[config.mk]
export PLATFORM = ihp-sg13g2
export DESIGN_NAME = riscv_v_wb_buffer
export DESIGN_NICKNAME = d
export VERILOG_FILES = /design/src/rtl/riscv_v_pkg.sv /design/src/rtl/riscv_v_wb_fifo.sv /design/src/rtl/riscv_v_wb_buffer.sv
export SDC_FILE = /design/constraint.sdc
export NUM_CORES = 1
export LEC_CHECK = 0
export BUFFER_PORTS_ARGS = -buffer_cell sg13g2_buf_4
export CORE_UTILIZATION = 34
export CTS_CLUSTER_DIAMETER = 200
export DETAILED_ROUTE_END_ITERATION = 12
export PLACE_DENSITY = 0.63
export SLEW_MARGIN = 10
export SYNTH_ARGS = -nofsm -noshare
export SYNTH_HDL_FRONTEND = slang
export SYNTH_HIERARCHICAL = 1
export SYNTH_SLANG_ARGS = --single-unit
[constraint.sdc]
create_clock -name clk -period 2.9 [get_ports clk]
set_clock_uncertainty 0.2 [all_clocks]
set_input_delay 0.435 -clock clk [delete_from_list [all_inputs] [get_ports clk]]
set_output_delay 0.435 -clock clk [all_outputs]
set_load 0.01 [all_outputs]
[src/rtl/riscv_v_pkg.sv]
// Shared vector-unit types: ALU result bus, register index and writeback buffer entry.
package riscv_v_pkg;

    localparam int RISCV_V_DATA_WIDTH   = 128;
    localparam int RISCV_V_NUM_BYTES    = RISCV_V_DATA_WIDTH / 8;
    localparam int RISCV_V_NUM_VREGS    = 32;
    localparam int RISCV_V_WB_BUF_DEPTH = 4;

    typedef struct packed {
        logic [RISCV_V_DATA_WIDTH-1:0] data;
        logic                          valid;
    } riscv_v_wb_data_t;

    typedef logic [$clog2(RISCV_V_NUM_VREGS)-1:0] riscv_v_vreg_idx_t;

    typedef struct packed {
        logic [RISCV_V_DATA_WIDTH-1:0] data;
        logic [RISCV_V_NUM_BYTES-1:0]  be;
        riscv_v_vreg_idx_t             vd;
    } riscv_v_wb_entry_t;

endpackage

[src/rtl/riscv_v_wb_fifo.sv]
// In-order DEPTH-entry store of writeback entries; full/empty tracked by occupancy.
module riscv_v_wb_fifo
    import riscv_v_pkg::*;
#(
    parameter int DEPTH = RISCV_V_WB_BUF_DEPTH
) (
    input  logic                                clk,
    input  logic                                rst_n,
    input  logic                                push,
    input  logic                                pop,
    input  riscv_v_wb_entry_t                   push_entry,
    output riscv_v_wb_entry_t                   head_entry,
    output logic [$clog2(DEPTH):0]              occupancy,
    output logic [DEPTH-1:0]                    entry_valid,
    output riscv_v_vreg_idx_t [DEPTH-1:0]       entry_vd
);

    localparam int PTR_W = $clog2(DEPTH);
    localparam int OCC_W = PTR_W + 1;

    riscv_v_wb_entry_t  mem_q [DEPTH];
    riscv_v_wb_entry_t  mem_d [DEPTH];
    logic [PTR_W-1:0]   wr_ptr_q, wr_ptr_d;
    logic [PTR_W-1:0]   rd_ptr_q, rd_ptr_d;
    logic [OCC_W-1:0]   occ_q, occ_d;
    logic [DEPTH-1:0]   valid_q, valid_d;
    logic               push_ok, pop_ok;

    // Guards keep the store consistent even if a caller ignores full/empty.
    assign push_ok = push && (occ_q != OCC_W'(DEPTH));
    assign pop_ok  = pop && (occ_q != '0);

    always_comb begin
        mem_d    = mem_q;
        wr_ptr_d = wr_ptr_q;
        rd_ptr_d = rd_ptr_q;
        valid_d  = valid_q;
        occ_d    = occ_q;
        if (pop_ok) begin
            valid_d[rd_ptr_q] = 1'b0;
            rd_ptr_d          = rd_ptr_q + PTR_W'(1);
        end
        if (push_ok) begin
            mem_d[wr_ptr_q]   = push_entry;
            valid_d[wr_ptr_q] = 1'b1;
            wr_ptr_d          = wr_ptr_q + PTR_W'(1);
        end
        case ({push_ok, pop_ok})
            2'b10:   occ_d = occ_q + OCC_W'(1);
            2'b01:   occ_d = occ_q - OCC_W'(1);
            default: occ_d = occ_q;
        endcase
    end

    always_ff @(posedge clk or negedge rst_n) begin
        if (!rst_n) begin
            wr_ptr_q <= '0;
            rd_ptr_q <= '0;
            occ_q    <= '0;
            valid_q  <= '0;
        end else begin
            wr_ptr_q <= wr_ptr_d;
            rd_ptr_q <= rd_ptr_d;
            occ_q    <= occ_d;
            valid_q  <= valid_d;
        end
    end

    always_ff @(posedge clk) begin
        mem_q <= mem_d;
    end

    always_comb begin
        for (int i = 0; i < DEPTH; i++) begin
            entry_vd[i] = mem_q[i].vd;
        end
    end

    assign head_entry  = mem_q[rd_ptr_q];
    assign occupancy   = occ_q;
    assign entry_valid = valid_q;

endmodule

[src/rtl/riscv_v_wb_buffer.sv]
// Writeback buffer between the vector ALU result bus and the VRF write port,
// with occupancy and per-register pending-write outputs for issue-stage hazard checks.
module riscv_v_wb_buffer
    import riscv_v_pkg::*;
#(
    parameter int DEPTH     = RISCV_V_WB_BUF_DEPTH,
    parameter int NUM_VREGS = 32
) (
    input  logic                           clk,
    input  logic                           rst_n,
    input  riscv_v_wb_data_t               wb_in,
    input  logic [$clog2(NUM_VREGS)-1:0]   wb_vd,
    input  logic [RISCV_V_NUM_BYTES-1:0]   wb_be,
    output logic                           wb_ready,
    output logic                           vrf_we,
    output logic [$clog2(NUM_VREGS)-1:0]   vrf_addr,
    output logic [RISCV_V_DATA_WIDTH-1:0]  vrf_wdata,
    output logic [RISCV_V_NUM_BYTES-1:0]   vrf_be,
    input  logic                           vrf_ready,
    output logic [$clog2(DEPTH):0]         occupancy,
    output logic [NUM_VREGS-1:0]           pending_vd
);

    localparam int VD_W  = $clog2(NUM_VREGS);
    localparam int OCC_W = $clog2(DEPTH) + 1;

    logic                          push, pop;
    riscv_v_wb_entry_t             push_entry, head_entry;
    logic [DEPTH-1:0]              entry_valid;
    riscv_v_vreg_idx_t [DEPTH-1:0] entry_vd;

    // Handshakes: a transfer happens on a clk edge where valid and ready are both 1.
    // wb_ready depends on held state only; vrf_we never waits on vrf_ready, and the
    // head entry stays on vrf_* until it is accepted.
    assign wb_ready = (occupancy < OCC_W'(DEPTH));
    assign push     = wb_in.valid && wb_ready && (wb_be != '0);
    assign vrf_we   = (occupancy != '0);
    assign pop      = vrf_we && vrf_ready;

    always_comb begin
        push_entry      = '0;
        push_entry.data = wb_in.data;
        push_entry.be   = wb_be;
        push_entry.vd   = riscv_v_vreg_idx_t'(wb_vd);
    end

    riscv_v_wb_fifo #(
        .DEPTH (DEPTH)
    ) u_fifo (
        .clk         (clk),
        .rst_n       (rst_n),
        .push        (push),
        .pop         (pop),
        .push_entry  (push_entry),
        .head_entry  (head_entry),
        .occupancy   (occupancy),
        .entry_valid (entry_valid),
        .entry_vd    (entry_vd)
    );

    // Gating by vrf_we keeps stale or uninitialised storage off the VRF port.
    always_comb begin
        vrf_addr  = '0;
        vrf_wdata = '0;
        vrf_be    = '0;
        if (vrf_we) begin
            vrf_addr  = VD_W'(head_entry.vd);
            vrf_wdata = head_entry.data;
            vrf_be    = head_entry.be;
        end
    end

    always_comb begin
        pending_vd = '0;
        for (int i = 0; i < DEPTH; i++) begin
            if (entry_valid[i]) begin
                pending_vd[VD_W'(entry_vd[i])] = 1'b1;
            end
        end
    end

endmodule

[ihp-sg13g2_excerpts/config.mk]
# From ihp-sg13g2/config.mk (excerpt)
# A value set with ?= is a default, which the design's own settings replace.
export DONT_USE_CELLS += \
sg13g2_lgcp_1 \
sg13g2_sighold \
sg13g2_slgcp_1 \
sg13g2_dfrbp_2
export IO_PLACER_V ?= Metal2
export IO_PLACER_H ?= Metal3
export MIN_ROUTING_LAYER    ?= Metal2
export MAX_ROUTING_LAYER    ?= Metal5
[ihp-sg13g2_excerpts/tech.lef]
# From ihp-sg13g2/lef/sg13g2_tech.lef (excerpt)
LAYER Metal2
  TYPE ROUTING ;
  DIRECTION VERTICAL ;
  PITCH 0.48 ;
  WIDTH 0.20 ;
END Metal2
LAYER Metal3
  TYPE ROUTING ;
  DIRECTION HORIZONTAL ;
  PITCH 0.42 ;
  WIDTH 0.20 ;
END Metal3
LAYER Metal4
  TYPE ROUTING ;
  DIRECTION VERTICAL ;
  PITCH 0.48 ;
  WIDTH 0.20 ;
END Metal4
LAYER Metal5
  TYPE ROUTING ;
  DIRECTION HORIZONTAL ;
  PITCH 0.42 ;
  WIDTH 0.20 ;
END Metal5
# From ihp-sg13g2/lef/sg13g2_stdcell.lef (excerpt)
SITE CoreSite
  CLASS CORE ;
  SIZE 0.48 BY 3.78 ;
END CoreSite
[ihp-sg13g2_excerpts/setRC.tcl]
# From ihp-sg13g2/setRC.tcl (excerpt)
# Resistance in kohm and capacitance in pF, per um of wire. Final timing uses extracted values instead.
set_layer_rc -layer Metal2 -resistance 2.53519E-03 -capacitance 1.69121E-04
set_layer_rc -layer Metal3 -resistance 1.54329E-03 -capacitance 1.82832E-04
set_layer_rc -layer Metal4 -resistance 6.31424E-04 -capacitance 1.66454E-04
set_layer_rc -layer Metal5 -resistance 6.84051E-04 -capacitance 8.57431E-05
set_wire_rc -signal -resistance 2.07259E-03 -capacitance 1.73072E-04
set_wire_rc -clock -resistance 2.48603E-03 -capacitance 1.44812E-04
[ihp-sg13g2_excerpts/cells.lib]
/* Parts of the Liberty data used for synthesis and timing (excerpt, values as in the source). It
   holds, for a selection of cell families, the type with the most instances after synthesis of the
   first run. Some cells of the worst setup path after layout of the first run are included. Delay
   tables are given for some arcs of that path, cut to the rows and columns near its slews and
   loads. Where several tables fit an arc's edges, the slowest sets its delay; tables that set no
   delay on this path are left out. Other cells, attributes and tables are omitted. */
/* ihp-sg13g2/lib/sg13g2_stdcell_typ_1p20V_25C.lib */
library (sg13g2_stdcell_typ_1p20V_25C) {
  delay_model : table_lookup;
  capacitive_load_unit (1,pf);
  leakage_power_unit : "1pW";
  time_unit : "1ns";
  voltage_unit : "1V";
  nom_temperature : 25;
  nom_voltage : 1.2;
  operating_conditions (sg13g2_stdcell_typ_1p20V_25C) {
    process : 1;
    temperature : 25;
    voltage : 1.2;
  }
  lu_table_template (TIMING_DELAY_7x7ds1) {
    variable_1 : input_net_transition;
    variable_2 : total_output_net_capacitance;
  }
  cell (sg13g2_and2_1) {
    area : 9.072;
    cell_leakage_power : 137.61;
    pin (X) {
      direction : "output";
      function : "(A*B)";
      max_capacitance : 0.3;
    }
    pin (A) {
      direction : "input";
      capacitance : 0.00254256;
    }
    pin (B) {
      direction : "input";
      capacitance : 0.00253612;
    }
  }
  cell (sg13g2_and3_1) {
    area : 12.7008;
    pin (X) {
      direction : "output";
      function : "(A*B*C)";
      max_capacitance : 0.3;
      timing () {
        related_pin : "C";
        timing_sense : positive_unate;
        timing_type : combinational;
        cell_fall (TIMING_DELAY_7x7ds1) {
          index_1 ("0.0966, 0.174, 0.3294");
          index_2 ("0.001, 0.0234");
          values ( \
            "0.107598, 0.167", \
            "0.133672, 0.194448", \
            "0.171955, 0.236009" \
          );
        }
      }
    }
    pin (A) {
      direction : "input";
      capacitance : 0.00253572;
    }
    pin (B) {
      direction : "input";
      capacitance : 0.00251441;
    }
    pin (C) {
      direction : "input";
      capacitance : 0.00252248;
    }
  }
  cell (sg13g2_buf_1) {
    area : 7.2576;
    pin (X) {
      direction : "output";
      function : "A";
      max_capacitance : 0.3;
      timing () {
        related_pin : "A";
        timing_sense : positive_unate;
        timing_type : combinational;
        cell_fall (TIMING_DELAY_7x7ds1) {
          index_1 ("0.0186, 0.0966, 0.174, 0.3294");
          index_2 ("0.001, 0.0234, 0.039, 0.0648, 0.108");
          values ( \
            "0.0526983, 0.107891, 0.142774, 0.200168, 0.296146", \
            "0.0854813, 0.142136, 0.177085, 0.234525, 0.330515", \
            "0.105421, 0.163464, 0.198522, 0.256115, 0.352066", \
            "0.132725, 0.194589, 0.229552, 0.287209, 0.383192" \
          );
        }
      }
    }
    pin (A) {
      direction : "input";
      capacitance : 0.00226339;
    }
  }
  cell (sg13g2_buf_4) {
    area : 14.5152;
    pin (X) {
      direction : "output";
      function : "A";
      max_capacitance : 1.2;
      timing () {
        related_pin : "A";
        timing_sense : positive_unate;
        timing_type : combinational;
        cell_fall (TIMING_DELAY_7x7ds1) {
          index_1 ("0.0186, 0.0966");
          index_2 ("0.001, 0.0936");
          values ( \
            "0.0624446, 0.126646", \
            "0.0998451, 0.165055" \
          );
        }
      }
    }
    pin (A) {
      direction : "input";
      capacitance : 0.00370215;
    }
  }
  cell (sg13g2_dfrbpq_1) {
    area : 48.9888;
    cell_leakage_power : 510.516;
    pin (Q) {
      direction : "output";
      function : "IQ";
      max_capacitance : 0.3;
    }
    pin (CLK) {
      direction : "input";
      capacitance : 0.00276968;
    }
    pin (D) {
      direction : "input";
      capacitance : 0.00141962;
    }
    pin (RESET_B) {
      direction : "input";
      capacitance : 0.00508666;
    }
    ff (IQ,IQN) {
      clear : "RESET_B'";
      clocked_on : "CLK";
      next_state : "D";
    }
  }
  cell (sg13g2_dlygate4sd3_1) {
    area : 16.3296;
    pin (X) {
      direction : "output";
      function : "A";
      max_capacitance : 0.3;
      timing () {
        related_pin : "A";
        timing_sense : positive_unate;
        timing_type : combinational;
        cell_fall (TIMING_DELAY_7x7ds1) {
          index_1 ("0.0186, 0.0966");
          index_2 ("0.001, 0.0234");
          values ( \
            "0.35893, 0.437052", \
            "0.402075, 0.480173" \
          );
        }
      }
    }
    pin (A) {
      direction : "input";
      capacitance : 0.00150175;
    }
  }
  cell (sg13g2_mux2_1) {
    area : 18.144;
    cell_leakage_power : 246.339;
    pin (X) {
      direction : "output";
      function : "(!S*A0)+(S*A1)";
      max_capacitance : 0.3;
      timing () {
        related_pin : "S";
        timing_sense : negative_unate;
        timing_type : combinational;
        when : "(A0 * !A1)";
        cell_rise (TIMING_DELAY_7x7ds1) {
          index_1 ("0.0186, 0.0966");
          index_2 ("0.001, 0.0234");
          values ( \
            "0.115562, 0.184804", \
            "0.148863, 0.218209" \
          );
        }
      }
    }
    pin (A0) {
      direction : "input";
      capacitance : 0.00278055;
    }
    pin (A1) {
      direction : "input";
      capacitance : 0.00288461;
    }
    pin (S) {
      direction : "input";
      capacitance : 0.00505031;
    }
  }
  cell (sg13g2_nand4_1) {
    area : 10.8864;
    pin (Y) {
      direction : "output";
      function : "!(A*B*C*D)";
      max_capacitance : 0.3;
      timing () {
        related_pin : "B";
        timing_sense : negative_unate;
        timing_type : combinational;
        cell_fall (TIMING_DELAY_7x7ds1) {
          index_1 ("0.174, 0.3294");
          index_2 ("0.001, 0.0234, 0.039");
          values ( \
            "0.115536, 0.311595, 0.435433", \
            "0.142168, 0.366828, 0.495835" \
          );
        }
      }
    }
    pin (A) {
      direction : "input";
      capacitance : 0.00287103;
    }
    pin (B) {
      direction : "input";
      capacitance : 0.00301034;
    }
    pin (C) {
      direction : "input";
      capacitance : 0.00302907;
    }
    pin (D) {
      direction : "input";
      capacitance : 0.00299934;
    }
  }
  cell (sg13g2_nor4_1) {
    area : 10.8864;
    pin (Y) {
      direction : "output";
      function : "!(A+B+C+D)";
      max_capacitance : 0.3;
      timing () {
        related_pin : "A";
        timing_sense : negative_unate;
        timing_type : combinational;
        cell_rise (TIMING_DELAY_7x7ds1) {
          index_1 ("0.0186, 0.0966");
          index_2 ("0.001, 0.0234");
          values ( \
            "0.11587, 0.382602", \
            "0.141161, 0.408673" \
          );
        }
      }
    }
    pin (A) {
      direction : "input";
      capacitance : 0.00298675;
    }
    pin (B) {
      direction : "input";
      capacitance : 0.003003;
    }
    pin (C) {
      direction : "input";
      capacitance : 0.00297233;
    }
    pin (D) {
      direction : "input";
      capacitance : 0.00283259;
    }
  }
}
Cells and area after synthesis of the first run, for the excerpt's cell types
Cells by type: dfrbpq_1 (count 607, area 29736.2 µm²); mux2_1 (count 597, area 10832.0 µm²); and2_1 (count 159, area 1442.4 µm²); nand4_1 (count 45, area 489.9 µm²); buf_1 (count 44, area 319.3 µm²); buf_4 (count 8, area 116.1 µm²); nor4_1 (count 4, area 43.5 µm²); and3_1 (count 2, area 25.4 µm²); other types (25) (count 479, area 10699.3 µm²); total (count 1945, area 53704.2 µm²).

Worst setup path after layout of the first run, arc by arc
With extracted wires. A load is pins plus wire; the timer also models wire resistance, so a delay can differ from the table's value at that load.

Kind: input -> register. Arrival at the input port: 0.4350 ns.

Arc by arc: dlygate4sd3_1 (arc A to X, edges fall to fall, wire delay to the input 0.0000 ns, slew at the input 0.0001 ns, fanout 1, load capacitance 0.0058 pF, arc delay 0.3655 ns); buf_4 (arc A to X, edges fall to fall, wire delay to the input 0.0001 ns, slew at the input 0.0446 ns, fanout 5, load capacitance 0.0258 pF, arc delay 0.0920 ns); nor4_1 (arc A to Y, edges fall to rise, wire delay to the input 0.0005 ns, slew at the input 0.0339 ns, fanout 1, load capacitance 0.0126 pF, arc delay 0.2592 ns); nand4_1 (arc B to Y, edges rise to fall, wire delay to the input 0.0003 ns, slew at the input 0.2602 ns, fanout 1, load capacitance 0.0083 pF, arc delay 0.1996 ns); and3_1 (arc C to X, edges fall to fall, wire delay to the input 0.0001 ns, slew at the input 0.1485 ns, fanout 2, load capacitance 0.0114 pF, arc delay 0.1530 ns); buf_1 (arc A to X, edges fall to fall, wire delay to the input 0.0002 ns, slew at the input 0.0482 ns, fanout 8, load capacitance 0.0287 pF, arc delay 0.1325 ns); and4_1 (arc A to X, edges fall to fall, wire delay to the input 0.0002 ns, slew at the input 0.0946 ns, fanout 7, load capacitance 0.0856 pF, arc delay 0.2927 ns); buf_8 (arc A to X, edges fall to fall, wire delay to the input 0.0011 ns, slew at the input 0.2685 ns, fanout 6, load capacitance 0.0604 pF, arc delay 0.1680 ns); buf_4 (arc A to X, edges fall to fall, wire delay to the input 0.0030 ns, slew at the input 0.0465 ns, fanout 4, load capacitance 0.0263 pF, arc delay 0.0932 ns); buf_1 (arc A to X, edges fall to fall, wire delay to the input 0.0004 ns, slew at the input 0.0344 ns, fanout 8, load capacitance 0.0660 pF, arc delay 0.2080 ns); buf_1 (arc A to X, edges fall to fall, wire delay to the input 0.0034 ns, slew at the input 0.2082 ns, fanout 1, load capacitance 0.0073 pF, arc delay 0.1279 ns); mux2_1 (arc S to X, edges fall to rise, wire delay to the input 0.0001 ns, slew at the input 0.0373 ns, fanout 1, load capacitance 0.0021 pF, arc delay 0.1271 ns).

Arrival time: 2.6632 ns. Required time: 2.9397 ns. Path slack: 0.2765 ns.

==> impl_metrics.json, run 1 <==
{
  "status": "finished, violations left",
  "violations": "max-fanout violations",
  "fin_setup_tns_ps": 0,
  "clock_path_buffers": 3,
  "r2r_start": "u_fifo/occupancy[2]$_DFFE_PN0P_",
  "vias": 17600,
  "synth_warnings": 4,
  "synth_common_cells": "607 x dfrbpq_1, 597 x mux2_1, 159 x and2_1",
  "dr.pass1.iters": 5,
  "dr_wl_metal3_mm": 48.1,
  "route.metal4.wl_mm": 1.60,
  "grt.overflow.total": 0,
  "die-area_um2": 187000,
  "rows": 104,
  "syn_to_final_growth_pct": 25.8,
  "crit_cells": 12,
  "grt_pass1_vias": 19500,
  "crit_required_ps": 2940,
  "syn_inst": 1945,
  "worstHoldPathCells": 2,
  "vdd_drop_max_uv": 11800,
  "rsz0062_at_grt": "false",
  "numClockSinks": 607,
  "hold_buffers": 1,
  "drv_fanout": 1,
  "synth.most_common_cell": "dfrbpq_1",
  "wirelength_mm": 103,
  "period_needed_ps": 2620,
  "ff2ff_path_depth": 9,
  "portBuffers": 338,
  "yosysTopAreaCell": "dfrbpq_1",
  "initial_core_util_pct": 34.4,
  "crit_chain": "dlygate4sd3_1 -> buf_4 -> nor4_1 -> nand4_1 -> and3_1 -> buf_1 -> and4_1 -> buf_8 -> buf_4 -> buf_1 -> buf_1 -> mux2_1",
  "io_pins": 339,
  "hold_path_class": "input pin to flip-flop",
  "critPathMaxFanout": 8,
  "slew_viol_final": 0,
  "die_y_um": 432,
  "drive_above_1_share_pct": 16.9,
  "grt_pass1_wl_mm": 153,
  "drt-metal2-wl_mm": 53.4,
  "crit_start": "wb_be[9]",
  "synth_top_area_share_pct": 55.4,
  "arrival_ps": 2660,
  "core_area_um2": 156000,
  "htree_levels": 4,
  "cts_root_buffer": "buf_16",
  "synth-seq-area-share_pct": 55.4,
  "timing.final.crit_share_pct": 90.5,
  "ys_ff_latch": 607,
  "max_freq_mhz": 381,
  "postCtsResizedCells": 0,
  "cts_setup_buffers": 0,
  "viasPerCell": 5.64,
  "die_x_um": 432,
  "cp-start-kind": "input pin",
  "cp_common_cell": "buf_1",
  "synth_area_um2": 53700,
  "tightestPinTransition_ps": 483,
  "ys.flop_type": "dfrbpq_1",
  "cellPowerDensity_nw_per_um2": 600,
  "criticalPathCategory": "input pin to flip-flop",
  "antenna_found_initial": 3,
  "ant_nets": 0,
  "drt-initial-drc-count": 710,
  "yosys-top-cells-area": "dfrbpq_1 55%, mux2_1 20%, mux4_1 11%",
  "power_uw": 40600,
  "place.gp.congestion": 0.530,
  "max_cap_viol_count": 0,
  "wl_per_cell_um": 33.0,
  "cpPeakStageDelay_ps": 370,
  "avgSynthCellArea_um2": 27.6,
  "hpwl_mm": 78.6,
  "cpMaxStageDelayCell": "dlygate4sd3_1",
  "hp-start": "wb_in[92]",
  "post-route-util_pct": 43.3,
  "fin_nets": 3277,
  "grt_max_degree": 17,
  "setup_violations": 0,
  "gr-usage-all-layers_pct": 7.05,
  "cpLargestDelayFamily": "buffers and inverters",
  "leakage_uw": 6.08,
  "cp.buffers_inverters": 7,
  "numCtsBuffers": 93,
  "num_tap_cells": 0,
  "finalHoldViolations": 0,
  "clk_pin_slew_ps": 20,
  "synth.distinct_cells": 33,
  "maxSlewHeadroom_pct": 80.7,
  "drc": 0,
  "cts_tree": "built",
  "clock_latency_ps": 370,
  "cp-end-kind": "flip-flop"
}
[layer usage]
metal | GRT usage (%) | share of wire (%) | vias to the layer above
Metal4 | 0.0977 | 1.6 | 7
Metal2 | 16.3 | 52 | 7886
Metal5 | 0 | 0.073 | -
Metal3 | 12.1 | 47 | 229
Metal1 | - | - | 9526
[per-stage QoR]
step                area, µm²  cells  setup WS, ps  hold WS [ps]
CTS                     65800   3021           287          4.75
global placement        61400   2921           314           108
floorplan               58000   2540          1130          89.1
global route            67600   3128          37.1          1.21
detailed placement      61400   2922           169           109
finish                  67600   3128           277           113
[path summary, 6_finish.rpt]
check	end	slack, ps
max in group asynchronous	u_fifo/entry_valid[0]$_DFF_PN0_	1730
setup reg to reg	u_fifo/mem_q[205]$_DFFE_PP_	660
hold reg to reg	u_fifo/wr_ptr_q[0]$_DFFE_PN0P_	110
min in group asynchronous	u_fifo/occupancy[0]$_DFFE_PN0P_	460
hold / removal	u_fifo/mem_q[112]$_DFFE_PP_	110
setup / recovery	u_fifo/mem_q[205]$_DFFE_PP_	280
[layout by cell type, fill, tap and decap left out]
cell,Yosys,routed
buf_16,29,97
buf_8,62,10
nor2b_2,1,1
inv_1,3,4
nand2_2,2,2
nand4_1,45,45
and2_1,159,159
buf_2,48,51
nand2_1,14,14
dlygate4sd3_1,0,107
dfrbpq_1,607,607
o21ai_1,5,5
nor4_1,4,4
nor2b_1,21,21
a21oi_2,1,1
a21o_1,2,2
tiehi,1,596
nor2_1,2,2
nor2_2,9,9
antennanp,0,1
nor3_1,1,1
xnor2_1,3,3
nand3_1,101,101
or3_1,2,2
buf_1,44,153
mux4_1,149,149
buf_4,8,359
nand2b_1,5,5
and4_1,6,6
nand3b_1,3,3
and3_1,2,2
a21oi_1,3,3
mux2_1,597,597
xor2_1,1,1
a22oi_1,5,5
[power breakdown]
group | internal, µW | switching [µW]
Clock | 4860 | 2530
Sequential | 17200 | 1540
Combinational | 8830 | 5610
[cell families (layout without fill, tap and decap cells)]
group / count (synthesis) / after routing / share of synthesized area (%)
AO/OA/AOI/OAI: 16 / 16 / 0.310
multiplexers: 746 / 746 / 30.7
XOR/XNOR: 4 / 4 / 0.108
other: 1 / 597 / 0.0135
flip-flops: 607 / 607 / 55.4
buffers and inverters: 194 / 781 / 6.82
AND/OR/NAND/NOR: 377 / 377 / 6.63
[state kept, by name (all words and copies together) (netlist names)]
name                flops
u_fifo/entry_vd        20
u_fifo/entry_valid      4
u_fifo/wr_ptr_q         2
u_fifo/mem_q          576
u_fifo/rd_ptr_q         2
u_fifo/occupancy        3
[layout make-up]
| cell class | instances | area, µm² |
|---|---|---|
| sequential | 607 | 29700 |
| antenna | 1 | 5.44 |
| timing repair buffer | 680 | 8770 |
| clock inverter | 1 | 5.44 |
| multi-input combinational | 1143 | 20300 |
| tie | 596 | 4330 |
| inverter | 3 | 16.3 |
| clock buffer | 97 | 4400 |
| fill | 8855 | 88500 |
No activity file was read; power rests on OpenSTA's default activity.
==> run 2, diff against run 1 <==
Settings changed: RECOVER_POWER from default to 25.
==> impl_metrics.json, run 2 (same netlist as run 1, synthesis figures left out) <==
{
  "grt.overflow.total": 0,
  "hpwl_mm": 78.6,
  "numClockSinks": 607,
  "initial_core_util_pct": 34.4,
  "max_cap_viol_count": 0,
  "dr.pass1.iters": 5,
  "fin_setup_tns_ps": 0,
  "largest_reg_flops": 576,
  "gr-usage-all-layers_pct": 7.05,
  "postCtsResizedCells": 0,
  "seqCellArea_um2": 29700,
  "clk_pin_slew_ps": 20,
  "cp-end-kind": "flip-flop",
  "die_x_um": 432,
  "grt_pass1_vias": 19500,
  "cts_setup_buffers": 0,
  "status": "finished, violations left",
  "worstHoldPathCells": 1,
  "vias": 17700,
  "p_int_uw": 30800,
  "cp-start-kind": "input pin",
  "setup_violations": 0,
  "htree_levels": 4,
  "critPathMaxFanout": 8,
  "grt.busiest_layer": "Metal2",
  "fillers": 8868,
  "viasPerCell": 5.65,
  "rows": 104,
  "fin_nets": 3277,
  "max_freq_mhz": 365,
  "final_common_cell": "dfrbpq_1",
  "num_tap_cells": 0,
  "dpl_cell_area_um2": 61400,
  "hold_buffers": 1,
  "grt_max_degree": 17,
  "antenna_found_initial": 3,
  "hold_path_class": "flip-flop to flip-flop",
  "die-area_um2": 187000,
  "combPwrFrac_pct": 35.5,
  "p_sw_share_pct": 23.9,
  "arrival_ps": 2780,
  "crit_required_ps": 2940,
  "cts_root_buffer": "buf_16",
  "final_cell_mix": "607 x dfrbpq_1, 597 x mux2_1, 596 x tiehi",
  "maxSlewHeadroom_pct": 80.7,
  "pwr-share-seq_pct": 46.2,
  "fin_area_um2": 67400,
  "grt_util_metal3_pct": 12.1,
  "timing.final.crit_share_pct": 94.4,
  "rsz0062_at_grt": "false",
  "clock_path_buffers": 3,
  "drive_above_1_share_pct": 16.1,
  "tightestPinTransition_ps": 484,
  "regMostFlops": "u_fifo/mem_q",
  "clock_latency_ps": 370,
  "ff2ff_path_depth": 9,
  "p_switching_uw": 9670,
  "power_uw": 40500,
  "wirelength_mm": 103,
  "drv_fanout": 1,
  "ant_nets": 0,
  "die_y_um": 432,
  "clkPwrFrac_pct": 18.2,
  "violations": "max-fanout violations",
  "period_needed_ps": 2740,
  "portBuffers": 338,
  "wl_per_cell_um": 33.0,
  "cts_tree": "built",
  "cellPowerDensity_nw_per_um2": 601,
  "criticalPathCategory": "input pin to flip-flop",
  "gr-usage-metal2_pct": 16.3,
  "drc": 0,
  "syn_to_final_growth_pct": 25.5,
  "finalHoldViolations": 0,
  "grtUsagemetal4_pct": 0.0977,
  "multi_input_area_um2": 20300,
  "core_area_um2": 156000,
  "place.gp.congestion": 0.530,
  "numCtsBuffers": 93,
  "io_pins": 339,
  "slew_viol_final": 0,
  "drt-initial-drc-count": 661,
  "vdd_drop_max_uv": 11800,
  "grt_pass1_wl_mm": 153,
  "leakage_uw": 6.08
}
## run 2: changes by cell type in the layout (fill, tap and decap cells not counted), sizes merged
| cell | previous run | this run |
|---|---|---|
| buf | 670 | 667 |
| dlygate4sd2 | 0 | 3 |
## run 2: final timing paths
kind                                                   end                             from  slack [ps]
hold reg to reg             u_fifo/wr_ptr_q[0]$_DFFE_PN0P_   u_fifo/wr_ptr_q[0]$_DFFE_PN0P_         100
hold / removal              u_fifo/wr_ptr_q[0]$_DFFE_PN0P_   u_fifo/wr_ptr_q[0]$_DFFE_PN0P_         100
setup reg to reg               u_fifo/mem_q[205]$_DFFE_PP_  u_fifo/occupancy[2]$_DFFE_PN0P_         590
setup / recovery               u_fifo/mem_q[205]$_DFFE_PP_                         wb_be[9]         160
max in group asynchronous  u_fifo/entry_valid[1]$_DFF_PN0_                            rst_n        1680
min in group asynchronous  u_fifo/occupancy[0]$_DFFE_PN0P_                            rst_n         500
## run 2: final cells by class
| cell class | count | share of cell area (%) |
|---|---|---|
| tie | 596 | 6.42 |
| sequential | 607 | 44.1 |
| clock inverter | 1 | 0.00807 |
| multi-input combinational | 1143 | 30.1 |
| antenna | 1 | 0.00807 |
| timing repair buffer | 680 | 12.8 |
| clock buffer | 97 | 6.53 |
| inverter | 3 | 0.0242 |
## run 2: through the flow
step	setup slack (ps)	utilization, %	std cells	hold slack [ps]
4_1_cts	287	42.2	3021	4.75
3_5_place_dp	169	39.3	2922	109
2_1_floorplan	1130	-	2540	89.1
5_1_grt	37.1	43.2	3128	1.21
3_3_place_gp	314	39.3	2921	108
6_report	163	43.2	3128	103
## run 2: routing by layer
metal / share of wire (%) / wire, µm
Metal2: 52 / 53500
Metal3: 47 / 48300
Metal4: 1.4 / 1480
Metal5: 0.054 / 56
## run 2: power groups by stage
stage / clock network [µW] / logic (µW) / registers, µW
2_1_floorplan: 0 / 10600 / 18200
3_3_place_gp: 0 / 14500 / 18800
5_1_grt: 7840 / 15600 / 19100
3_5_place_dp: 0 / 14500 / 18900
6_report: 7390 / 14400 / 18700
4_1_cts: 7500 / 14600 / 18800
## run 2: worst max-delay path: stages
cell           delay, ps
dlygate4sd3_1        360
buf_1                130
nor4_1               280
nand4_1              190
and3_1               150
buf_1                130
and4_1               310
buf_8                170
buf_1                130
buf_1                230
buf_1                130
mux2_1               130
